**config.mk**
```make
export PLATFORM = ihp-sg13g2
export DESIGN_NAME = comparator_cell
export DESIGN_NICKNAME = d
export VERILOG_FILES = /design/src/rtl/comparator_cell.sv
export SDC_FILE = /design/constraint.sdc
export NUM_CORES = 1
export LEC_CHECK = 0
export ABC_CLOCK_PERIOD_IN_PS = 830
export BUFFER_PORTS_ARGS = -buffer_cell sg13g2_buf_2
export CAP_MARGIN = 20
export CORE_AREA = 18 18 81 84
export CTS_BUF_LIST = sg13g2_buf_2 sg13g2_buf_4 sg13g2_buf_8
export DETAILED_ROUTE_END_ITERATION = 10
export DIE_AREA = 0 0 99 102
export GPL_ROUTABILITY_DRIVEN = 0
export HOLD_SLACK_MARGIN = 0.15
export SLEW_MARGIN = 20
export SYNTH_ARGS = -nofsm -noshare
export SYNTH_HDL_FRONTEND = slang
export SYNTH_SLANG_ARGS = --single-unit
```
**constraint.sdc**
```tcl
create_clock -name clk -period 0.83 [get_ports clk]
set_clock_uncertainty 0.1 [all_clocks]
set_input_delay 0.083 -clock clk [delete_from_list [all_inputs] [get_ports clk]]
set_output_delay 0.083 -clock clk [all_outputs]
set_load 0.1 [all_outputs]
```
**src/rtl/comparator_cell.sv**
```systemverilog
// Equality/magnitude comparator: combinational z plus registered eq/gt/lt
// with signed/unsigned ordering and saturating mismatch statistics.
module comparator_cell #(
    parameter int unsigned WIDTH     = 1,
    parameter int unsigned CNT_WIDTH = 8
) (
    input  logic                 clk,
    input  logic                 rst,
    input  logic [WIDTH-1:0]     x,
    input  logic [WIDTH-1:0]     y,
    output logic                 z,
    input  logic                 signed_mode,
    input  logic                 in_valid,
    input  logic                 clr,
    output logic                 out_valid,
    output logic                 eq_q,
    output logic                 gt_q,
    output logic                 lt_q,
    output logic [CNT_WIDTH-1:0] mismatch_cnt,
    output logic                 mismatch_seen
);

    logic [WIDTH-1:0] sign_flip;
    logic [WIDTH-1:0] x_ord;
    logic [WIDTH-1:0] y_ord;
    logic             eq;
    logic             gt;
    logic             lt;

    assign z = (x == y);

    // Inverting the MSB maps two's complement order onto unsigned order,
    // so a single unsigned comparator serves both modes.
    always_comb begin
        sign_flip            = '0;
        sign_flip[WIDTH-1]   = signed_mode;
        x_ord                = x ^ sign_flip;
        y_ord                = y ^ sign_flip;
        eq                   = (x == y);
        gt                   = (x_ord > y_ord);
        lt                   = (x_ord < y_ord);
    end

    always_ff @(posedge clk or posedge rst) begin
        if (rst) begin
            out_valid     <= 1'b0;
            eq_q          <= 1'b0;
            gt_q          <= 1'b0;
            lt_q          <= 1'b0;
            mismatch_cnt  <= '0;
            mismatch_seen <= 1'b0;
        end else begin
            out_valid <= in_valid;
            if (in_valid) begin
                eq_q <= eq;
                gt_q <= gt;
                lt_q <= lt;
            end
            // clr wins over a same-cycle mismatch; the sample is dropped
            if (clr) begin
                mismatch_cnt  <= '0;
                mismatch_seen <= 1'b0;
            end else if (in_valid && !eq) begin
                mismatch_seen <= 1'b1;
                if (mismatch_cnt != '1) begin
                    mismatch_cnt <= mismatch_cnt + CNT_WIDTH'(1);
                end
            end
        end
    end

endmodule

```
# Yosys cells after proc, flatten, opt, wreduce, memory -nomap -nowiden
# Cells that the tools add are included.
op_classes:
  addsub: 1
  magnitude_cmp: 2
  n_eq_ne: 2
  muxes: 5
  bitwise: 2
  reduce_logical: 5
op_table:
  columns: ["operator", "count"]
  rows:
  - ["2-to-1 mux 8 bit", 3]
  - ["adder 8 x 1 -> 8 bit, second input constant", 1]
  - ["!= test 8 bit, second input constant", 1]
  - ["nonzero test 2 bit", 2]
  - ["2-to-1 mux 1 bit", 2]
  - ["AND reduction 2 bit", 1]
  - ["bitwise XOR 1 bit", 2]
  - ["equality test 1 bit", 1]
  - ["greater-than comparator 1 bit", 1]
  - ["logical AND 1 bit", 1]
  - ["zero test 1 bit", 1]
  - ["< comparator 1 bit", 1]
totals:
  regBits: 13
  inputBits: 7
  out_inout_bits: 14
  wordCells: 23

# Logic depth before layout (Yosys ltp)
# Gate-level depths: netlist of run 1.
logic_depth:
  word_depth: 5
  depth_mapped: 4
  depth_no_buf: 4

# Least setup slack after synthesis of run 1
# OpenSTA, ideal clock, no wires.
synth_timing:
  path_kind: "register to register"
  from: "register mismatch_cnt[1]"
  to: "register mismatch_cnt[6]"
  setup_ns: 0.138
  t_arrival_ns: 1.031
  t_required_ns: 0.592
  setup_slack_ns: -0.439
  stages_incl_launch_ff: 4
  n_path_buf: 0
  synth_period_minus_slack_ns: 1.269
  path_cell_list: "dfrbpq_1 -> and4_1 -> nand4_1 -> a221oi_1"
synth_via:
  elab_chain_len: 4
  elab_cells_between_ends: 7
  cone_classes: "add/sub: 1; eq/ne: 1; mux: 3; reduce/logical: 2"
synth_rtl:
  columns: ["item", "line_no", "source"]
  rows:
  - ["start: declaration", "19", "output logic [CNT_WIDTH-1:0] mismatch_cnt,"]
  - ["start signal: assignment", "66", "mismatch_cnt <= mismatch_cnt + CNT_WIDTH'(1);"]
  - ["adder 8 x 1 -> 8 bit", "66", null]
  - ["2-to-1 mux 8 bit", "65", "if (mismatch_cnt != '1) begin"]
  - ["2-to-1 mux 8 bit", "63", "end else if (in_valid && !eq) begin"]
  - ["2-to-1 mux 8 bit", "60", "if (clr) begin"]
# Several ways; a longest one is shown, not always the timed one. The select of a mux whose other input is x is not followed.
# A chain may end at the register's enable or synchronous reset.

# Worst setup path after layout of run 1
layout_timing:
  from: "register mismatch_cnt[0]"
  to: "register mismatch_cnt[3]"
# Same word-level chain as after synthesis.

==> flow_summary_export.csv, run 1 <==
group,metric,value,unit
cts,cts_htree_levels,1,
die,die_w,99,µm
route,per_cell_routed_wire_length,23.92,µm
timing,final_report_hold_violation_count,1,
die,design.core.area,4010,µm²
cts,cts-root-to-sink-buffers,2,
timing,fanout_violations,0,
die,pin_count,21,
hold_path,hold_class,"input pin to flop",
timing,setup_viol_count_final,10,
logic_synthesis,syn_area,1243,µm²
worst_setup_path,worst_ep_arrival_time,0.94,ns
route,antenna_left,0,
cts,worstSkewPairLatency,0.18,ns
timing,slew_headroom,91.27,%
die,start_util,31.00,%
cts,clockRootBuffer,"sg13g2_buf_2",
timing,finalHoldWorstSlack,-0.05927,ns
final_layout,final_layout_size_suffix_gt1_share,44.72,%
logic_synthesis,synth.lib_cells_used.distinct,22,
global_route,first_global_vias,729,
place,number_of_cells_in_the_design_after_placement,110,
timing,fmax,1.034,GHz
die,rows,17,
place,dp_hpwl,2169,µm
die,fp.dieArea,10100,µm²
route,post_drt_via_cell_ratio,5.537,
timing,grt_setup_unrepaired,"true",
worst_setup_path,worstPathMaxFanout,3,
timing,period_share,116.5,%
timing,fin_crit,0.9672,ns
timing,post_route_worst_setup_slack,-0.1372,ns
cts,cts-buffers-inserted,3,
die,tapcell.inserted,0,
worst_setup_path,critPathKind,"flop to flop",
worst_setup_path,cp_data_required_time,0.81,ns
power_and_ir_drop,fin_total_pwr,1449,µW
route,1st_pass_router_iterations,4,
logic_synthesis,ys_seq_elements,13,
final_layout,post-route-util,53.03,%
place,post-place-ws,-0.1155,ns
logic_synthesis,synth_sequential_area_ratio,51.24,%
cts,path_clk_slew,0.08,ns
logic_synthesis,yosys_warnings,1,
timing,total_negative_setup_slack,-0.8917,ns
worst_setup_path,timing.critical_path.from_type,"flop",
status,status,"complete, but fails checks",
global_route,grt.total_usage,4.370,%
die,die_y,102,µm
logic_synthesis,average_footprint_of_a_synthesized_cell,17.51,µm²
global_route,grt_max_degree,9,
route,postRouteWirelength,2942,µm
job,maxCapViolations,0,
cts,tritoncts,"built",
global_route,grt_pass1_wl,4766,µm
timing,slew_viol_final,0,
global_route,grt_antenna_before_repair,0,
route,drt_iter0_markers,29,
route,route.detailed.drc,0,
logic_synthesis,ys.flop_type,"sg13g2_dfrbpq_1",
final_layout,layoutNonFillerInstCount,123,
final_layout,final_nets,131,
timing,worst_pin_slew,0.2189,ns
place,number_of_input_and_output_port_buffers_inserted,20,
final_layout,layout-area-overhead-vs-synth,71.10,%
power_and_ir_drop,p_leak,0.1408,µW
power_and_ir_drop,vdd.ir_drop.worst,2.721,mV
cts,cts.sink_count,13,
final_layout,antenna_cells,0,
worst_setup_path,worst_setup_path_end_kind,"flop",
logic_synthesis,syn-num-nets,78,
global_route,grt_overflow,0,
final_layout,fillCellCount,215,
route,vias,681,
status,violations,"negative hold slack, negative setup slack",
logic_synthesis,synthesis.instances,71,
power_and_ir_drop,power_density,681.6,nW/µm²
registers in the layout, indices dropped and copies added, names as in the netlist:
register / flops
out_valid: 1
mismatch_seen: 1
gt_q: 1
eq_q: 1
lt_q: 1
mismatch_cnt: 8
synthesized netlist by cell type (2+ instances only):
cell type	n	area, µm²
sg13g2_nand4_1	5	54.43
sg13g2_a221oi_1	3	43.55
sg13g2_nand2_1	4	29.03
sg13g2_and3_1	2	25.40
sg13g2_nor2b_1	3	27.22
sg13g2_or4_1	2	29.03
sg13g2_buf_1	2	14.52
sg13g2_nand2b_1	2	18.14
sg13g2_a21oi_1	5	45.36
sg13g2_mux2_1	5	90.72
sg13g2_nand3_1	2	18.14
sg13g2_nor2_1	6	43.55
sg13g2_and4_1	2	29.03
sg13g2_inv_1	6	32.66
sg13g2_and2_1	2	18.14
sg13g2_dfrbpq_1	13	636.9
sg13g2_nor3_1	2	18.14
critical path: stages, from the launching register on:
cell and delay [ns]:
sg13g2_dfrbpq_2 0.22, sg13g2_buf_8 0.08, sg13g2_nand4_1 0.17, sg13g2_or4_1 0.20, sg13g2_and3_1 0.09
path summary, 6_finish.rpt:
| check | endpoint | slack [ns] | depth (start not counted) | startpoint |
|---|---|---|---|---|
| max | mismatch_cnt[3]$_DFFE_PP0P_ | -0.14 | 4 | mismatch_cnt[0]$_DFFE_PP0P_ |
| max in group asynchronous | out_valid$_DFF_PP0_ | 0.39 | 3 | rst |
| min reg2reg | mismatch_seen$_DFFE_PP0P_ | 0.20 | 2 | mismatch_seen$_DFFE_PP0P_ |
| min | out_valid$_DFF_PP0_ | -0.06 | 1 | in_valid |
| min in group asynchronous | mismatch_cnt[1]$_DFFE_PP0P_ | 0.15 | 3 | rst |
| max reg2reg | mismatch_cnt[3]$_DFFE_PP0P_ | -0.14 | 4 | mismatch_cnt[0]$_DFFE_PP0P_ |
through the flow:
step                      hold slack, ns  area, µm²
after floorplan                  0.01523       1259
after global placement            0.1336       1671
after detailed placement          0.1322       1671
after CTS                       -0.06653       2039
after global routing            -0.07029       2126
final                           -0.05927       2126
repair_timing:
action	4_1_cts	5_1_grt
gates resized for setup	29	10
hold buffers	2	1
setup endpoints to repair	16	16
endpoints found under the hold margin	11	9
cloned	0	0
setup buffers	6	2
pin swaps	9	10
routing by layer:
layer   GRT usage [%]  vias up  routed length, µm
Metal5              0        -                  0
Metal4         0.2351        0                 89
Metal3          6.429       18               1187
Metal2          11.33      294               1665
Metal1              -      369                  -
placed cells by master, fill, tap and decap left out, drive strengths merged:
cell type    count
nor2b            3
a221oi           3
a21oi            6
dlygate4sd3      2
inv              8
nand4            5
buf             51
dfrbpq          13
o21ai            1
xor2             1
nand3            2
nor3             2
and3             2
or4              2
and2             2
nand2            4
nand2b           2
and4             2
nor2             6
mux2             6
final cells by class:
class / instances / area [µm²] / share of cell area [%]
repair buffers: 50 / 823.7 / 38.74
inverters: 7 / 50.80 / 2.389
multi-input cells: 49 / 566.1 / 26.62
clock inverters: 1 / 5.443 / 0.2560
clock buffers: 3 / 27.22 / 1.280
flip-flops and latches: 13 / 653.2 / 30.72
where the power goes:
| group | switching [µW] | internal [µW] |
|---|---|---|
| registers | 10.6 | 870 |
| clock network | 140 | 76.7 |
| logic | 200 | 152 |
cells by family after synthesis:
family | Yosys count | synth area share, %
XOR/XNOR | 1 | 1.168
multiplexers | 6 | 8.905
AND/OR/NAND/NOR | 32 | 24.96
buffers and inverters | 9 | 4.672
flip-flops | 13 | 51.24
AO/OA/AOI/OAI | 10 | 9.051
(Power assumes the default switching activity.)
==> run 2, diff against run 1 <==
- ABC_AREA: unset -> 1
==> run 2 against run 1 <==
The run ends with negative setup slack unresolved. Core utilization is 7.8 points lower. Setup slack worse by 0.12 ns. Global-route usage is 0.47 points lower. Register-to-register slack worse by 0.12 ns. Combinational power is 35% lower. First-iteration DRC count grew to 2.8 times the previous value. Final area is 15% lower. Clock-buffer cell count stayed put. Hold slack better by 0.16 ns. Critical endpoint is now mismatch_cnt[4]$_DFFE_PP0P_. Largest cell class is now flip-flops and latches. Highest routed layer unchanged.
==> flow_summary_export.csv, run 2 <==
group,metric,value,unit
status,status,"complete, but fails checks",
status,violations,"negative setup slack",
worst_setup_path,timing.critical_path.from_type,"flop",
worst_setup_path,worst_setup_path_end_kind,"flop",
timing,fanout_violations,0,
worst_setup_path,worst_ep_arrival_time,1.04,ns
hold_path,hold_class,"input pin to flop",
power_and_ir_drop,p_leak,0.1457,µW
logic_synthesis,synth_largest_area_cell,"sg13g2_dfrbpq_1",
logic_synthesis,syn-num-nets,89,
timing,fmax,0.9199,GHz
final_layout,layout.cells.most_common,"sg13g2_buf_2",
logic_synthesis,ys_seq_elements,13,
cts,cts-buffers-inserted,3,
logic_synthesis,synth_commonest_cells,"sg13g2_inv_1, sg13g2_dfrbpq_1, sg13g2_nand2_1, sg13g2_nor2_1, sg13g2_nand3_1",
final_layout,sequential_cell_area,647.7,µm²
route,1st_pass_router_iterations,4,
final_layout,reg_with_most_ffs,"mismatch_cnt",
final_layout,final_nets,142,
job,maxCapViolations,0,
final_layout,antenna_cells,0,
route,antenna_left,0,
cts,cts.sink_count,13,
die,fp.dieArea,10100,µm²
timing,slew_viol_final,0,
die,design.core.area,4010,µm²
die,die_y,102,µm
logic_synthesis,synth.lib_cells_used.distinct,15,
route,wire_length_on_metal3,1062,µm
cts,clockRootBuffer,"sg13g2_buf_2",
cts,cts-root-to-sink-buffers,2,
global_route,grt.total_usage,3.901,%
place,dp_hpwl,2099,µm
power_and_ir_drop,power_density,714.9,nW/µm²
timing,slew_headroom,91.41,%
route,top_layer,"Metal4",
global_route,grt_max_degree,9,
timing,post_route_worst_setup_slack,-0.2570,ns
route,drt_iter0_markers,80,
route,route.detailed.drc,0,
route,metal2_length,1447,µm
final_layout,area_used_by_multi_input_combinational_logic,504.4,µm²
timing,setup_viol_count_final,11,
worst_setup_path,cp_data_required_time,0.78,ns
cts,tritoncts,"built",
route,postRouteWirelength,2555,µm
die,tapcell.inserted,0,
logic_synthesis,yosys_warnings,1,
die,pin_count,21,
logic_synthesis,syn_area,1194,µm²
logic_synthesis,synth_sequential_area_ratio,53.34,%
final_layout,post-route-util,45.25,%
timing,worst_pin_slew,0.2154,ns
route,post_drt_via_cell_ratio,4.978,
final_layout,largest_register_ffs,8,
logic_synthesis,average_footprint_of_a_synthesized_cell,14.56,µm²
worst_setup_path,worstPathMaxFanout,7,
logic_synthesis,synthesis.instances,82,
timing,period_share,131.0,%
global_route,first_global_vias,726,
final_layout,layout-area-overhead-vs-synth,51.98,%
die,die_w,99,µm
final_layout,final_layout_size_suffix_gt1_share,38.81,%
worst_setup_path,r2r_slack,-0.26,ns
place,number_of_input_and_output_port_buffers_inserted,20,
global_route,grt_antenna_before_repair,0,
logic_synthesis,ys.flop_type,"sg13g2_dfrbpq_1",
cts,cts_htree_levels,1,
cts,path_clk_slew,0.07,ns
power_and_ir_drop,vdd.ir_drop.worst,6.970,mV
global_route,grt_pass1_wl,4341,µm
route,metal4_length,44,µm
final_layout,fillCellCount,266,
die,start_util,29.77,%
final_layout,commonest_cells_after_routing_fill_and_taps_aside,"sg13g2_buf_2, sg13g2_buf_1, sg13g2_inv_1",
route,vias,667,
timing,fin_crit,1.087,ns
global_route,grt_overflow,0,
worst_setup_path,critPathKind,"flop to flop",
logic_synthesis,synth.area.top_cells,"sg13g2_dfrbpq_1, sg13g2_nand2_1, sg13g2_nor2_1, sg13g2_inv_1, sg13g2_nand3_1",
power_and_ir_drop,fin_total_pwr,1297,µW
timing,final_report_hold_violation_count,0,
logic_synthesis,synthMostInstantiatedCell,"sg13g2_inv_1",
timing,grt_setup_unrepaired,"true",
die,rows,17,
cts,worstSkewPairLatency,0.17,ns
place,post-place-ws,-0.2226,ns
route,per_cell_routed_wire_length,19.07,µm
logic_synthesis,synth_top_area_share,53.34,%
[run 2: changes by cell type after synthesis, sizes merged, moves of 3 or more]
cell	change
nor2	+6
nand2	+10
nand3	+6
inv	+7
mux2	-6
a221oi	-3
[run 2: layer usage]
metal	global-route usage, %	vias to the layer above
Metal5	0	-
Metal2	10.11	285
Metal4	0	0
Metal1	-	378
Metal3	5.909	4
[run 2: logic make-up (layout without fill, tap and decap cells)]
kind of cell              count (synthesis)  after routing  synth area share, %
AOI/OAI and AO/OA                         9              9                7.143
xor gates and xnor gates                  1              1                1.216
buffers and inverters                    15             67                6.991
DFF                                      13             13                53.34
and+or+nand+nor                          44             44                31.31
[run 2: area by class of cell]
class | instances | share of cell area [%]
inverter | 14 | 4.400
timing repair buffer | 49 | 30.30
clock inverter | 1 | 0.3000
sequential | 13 | 35.70
clock buffer | 3 | 1.500
multi-input combinational | 54 | 27.80
[run 2: path summary, 6_finish.rpt]
kind	startpoint	endpoint	depth (start not counted)
worst max-delay path	mismatch_cnt[2]$_DFFE_PP0P_	mismatch_cnt[4]$_DFFE_PP0P_	6
worst min-delay path	signed_mode	gt_q$_DFFE_PP0P_	4
worst max register to register	mismatch_cnt[2]$_DFFE_PP0P_	mismatch_cnt[4]$_DFFE_PP0P_	6
worst min register to register	mismatch_seen$_DFFE_PP0P_	mismatch_seen$_DFFE_PP0P_	2
max in group asynchronous	rst	gt_q$_DFFE_PP0P_	3
min in group asynchronous	rst	mismatch_cnt[7]$_DFFE_PP0P_	3
[run 2: stage by stage]
stage	TNS (ns)	std cells	instance area (µm²)	hold slack, ns
4_1_cts	-1.871	132	1756	-0.06053
3_5_place_dp	-1.762	126	1577	0.1300
3_3_place_gp	-1.369	126	1577	0.1332
2_1_floorplan	-4.860	82	1216	0.01523
5_1_grt	-2.956	134	1814	0.09867
6_report	-2.010	134	1814	0.1002
[run 2: repair_timing]
action                                  4_1_cts  5_1_grt
resized for setup                            21       10
setup buffers                                 1        2
endpoints found under the setup margin       16       19
pin swaps                                     3        4
hold buffers                                  1        2
gates cloned                                  0        0
hold endpoints to repair                      9        6
[run 2: power by group]
part	switching [µW]	total, µW	internal [µW]
combinational	164	228	64.7
clock	119	195	76.1
sequential	7.04	873	866
total	290	1300	1010
[run 2: critical path, cell delays in order, from the launching register on]
cell and delay, ns:
sg13g2_dfrbpq_2 0.20, sg13g2_nand3_1 0.11, sg13g2_nor3_2 0.11, sg13g2_nand4_1 0.16
sg13g2_nand2_2 0.12, sg13g2_nand3_1 0.12, sg13g2_nand2_1 0.06
==> run 3, diff against run 2 <==
- ABC_AREA: 1 -> unset
- ABC_CLOCK_PERIOD_IN_PS: 830 -> 1300
- clock period: 0.83 -> 1.3 ns (I/O delays scaled with it)
==> run 3 against run 2 <==
The run now ends clean. Clock-buffer cell count unchanged. Sequential share of layout area up 6.0 points. Critical path depth unchanged. Routed wire length up 0.20%. Die area unchanged. Largest power group unchanged. Highest routed layer unchanged.
==> flow_summary_export.csv, run 3 (synthesis results as in run 1) <==
group,metric,value,unit
cts,cts.sink_count,13,
final_layout,layout-area-overhead-vs-synth,22.92,%
cts,cts_htree_levels,1,
cts,worstSkewPairLatency,0.18,ns
place,number_of_input_and_output_port_buffers_inserted,20,
die,fp.dieArea,10100,µm²
worst_setup_path,worst_r2r_startpoint,"mismatch_cnt[1]$_DFFE_PP0P_",
global_route,grt_overflow,0,
hold_path,hold_class,"input pin to flop",
power_and_ir_drop,power_density,552.6,nW/µm²
die,rows,17,
timing,total_negative_setup_slack,0,ns
hold_path,worst_hold_path.num_cells,4,
route,vias,598,
worst_setup_path,worstPathMaxFanout,7,
cts,holdBufCountCts,3,
job,maxCapViolations,0,
final_layout,reg_with_most_ffs,"mismatch_cnt",
worst_setup_path,worstRegToRegCells,3,
cts,cts_post_setup_buffers_inserted,0,
route,route.detailed.drc,0,
power_and_ir_drop,vdd.ir_drop.worst,1.913,mV
final_layout,commonest_cells_after_routing_fill_and_taps_aside,"sg13g2_buf_2, sg13g2_dfrbpq_1, sg13g2_inv_1",
timing,fin_crit,1.179,ns
route,per_cell_routed_wire_length,25.35,µm
hold_path,hold-path-endpoint,"lt_q$_DFFE_PP0P_",
cts,cts-root-to-sink-buffers,2,
worst_setup_path,r2r-end,"mismatch_cnt[6]$_DFFE_PP0P_",
die,tapcell.inserted,0,
timing,slew_headroom,87.61,%
cts,tritoncts,"built",
timing,final_report_hold_violation_count,0,
final_layout,antenna_cells,0,
route,antenna_left,0,
global_route,first_global_vias,621,
route,drt_iter0_markers,71,
route,1st_pass_router_iterations,4,
final_layout,final_nets,109,
global_route,grt.total_usage,3.723,%
cts,cts-buffers-inserted,3,
die,die_y,102,µm
worst_setup_path,r2r_slack,0.23,ns
cts,clockRootBuffer,"sg13g2_buf_2",
die,start_util,31.00,%
timing,worst_pin_slew,0.3106,ns
final_layout,post-route-util,38.10,%
place,dp_hpwl,1974,µm
final_layout,layout.cells.most_common,"sg13g2_buf_2",
die,pin_count,21,
final_layout,final_layout_size_suffix_gt1_share,25.74,%
power_and_ir_drop,p_leak,0.1583,µW
die,die_w,99,µm
final_layout,largest_register_ffs,8,
timing,fanout_violations,0,
worst_setup_path,cp_data_required_time,1.28,ns
cts,cts-resized-gates,0,
hold_path,holdCritStartpoint,"x",
global_route,grt_max_degree,9,
timing,grt_setup_unrepaired,"false",
timing,period_share,90.65,%
worst_setup_path,worst_setup_path_end_kind,"flop",
global_route,grt_antenna_before_repair,0,
route,post_drt_via_cell_ratio,5.921,
worst_setup_path,worst_ep_arrival_time,1.16,ns
cts,path_clk_slew,0.08,ns
timing,setup_viol_count_final,0,
status,status,"finished clean",
worst_setup_path,timing.critical_path.from_type,"input pin",
global_route,grt_pass1_wl,4075,µm
timing,slew_viol_final,0,
route,postRouteWirelength,2560,µm
timing,fmax,0.8485,GHz
die,design.core.area,4010,µm²
worst_setup_path,critPathKind,"input pin to flop",
[run 3: changes by cell type in the layout (fill, tap and decap cells not counted), sizes merged, moves of 3 or more]
cell	change
nand3	-6
buf	-22
a221oi	+3
inv	-7
nand2	-10
nor2	-6
mux2	+6
[run 3: report_power, final]
| group | internal, µW | total [µW] | switching [µW] |
|---|---|---|---|
| clock network | 48.9 | 135 | 85.8 |
| logic | 38.3 | 148 | 110 |
| registers | 553 | 561 | 8.01 |
| total | 640 | 844 | 204 |
[run 3: worst max-delay path, stage by stage]
cell and delay [ns]:
sg13g2_dlygate4sd3_1 0.35, sg13g2_buf_2 0.10, sg13g2_buf_1 0.12, sg13g2_nand4_1 0.18, sg13g2_or4_1 0.20, sg13g2_and3_1 0.08
[run 3: worst max path at each step]
stage	to	slack (ns)	cells past startpoint	startpoint
global placement	mismatch_cnt[7]$_DFFE_PP0P_	0.23	5	y
global route	mismatch_cnt[3]$_DFFE_PP0P_	0.08	6	in_valid
floorplan	mismatch_cnt[6]$_DFFE_PP0P_	0.03	3	mismatch_cnt[1]$_DFFE_PP0P_
CTS	mismatch_cnt[3]$_DFFE_PP0P_	0.12	6	in_valid
finish	mismatch_cnt[3]$_DFFE_PP0P_	0.12	6	in_valid
detailed placement	mismatch_cnt[7]$_DFFE_PP0P_	0.22	5	y
[run 3: through the flow]
stage | hold slack, ns | cell area, µm² | power, µW | setup WS [ns] | instances
2_1_floorplan | 0.06223 | 1243 | 679.2 | 0.03075 | 71
3_3_place_gp | 0.1751 | 1446 | 714.4 | 0.2296 | 94
6_report | 0.1649 | 1528 | 844.3 | 0.1215 | 101
4_1_cts | 0.1507 | 1528 | 851.5 | 0.1247 | 101
5_1_grt | 0.1629 | 1528 | 875.3 | 0.07568 | 101
3_5_place_dp | 0.1822 | 1446 | 716.4 | 0.2222 | 94
[run 3: final cells by class]
type	instances	area (µm²)
Fill cell	274	2482
Sequential cell	13	636.9
Multi-Input combinational cell	49	547.9
Timing Repair Buffer	28	266.7
Inverter	7	43.55
Clock buffer	3	27.22
Clock inverter	1	5.443
[run 3: metal layers]
layer	vias up	global-route usage [%]	wire, µm
Metal1	323	-	-
Metal2	265	10.34	1507
Metal3	10	5.091	1000
Metal4	0	0	52
Metal5	-	0	0
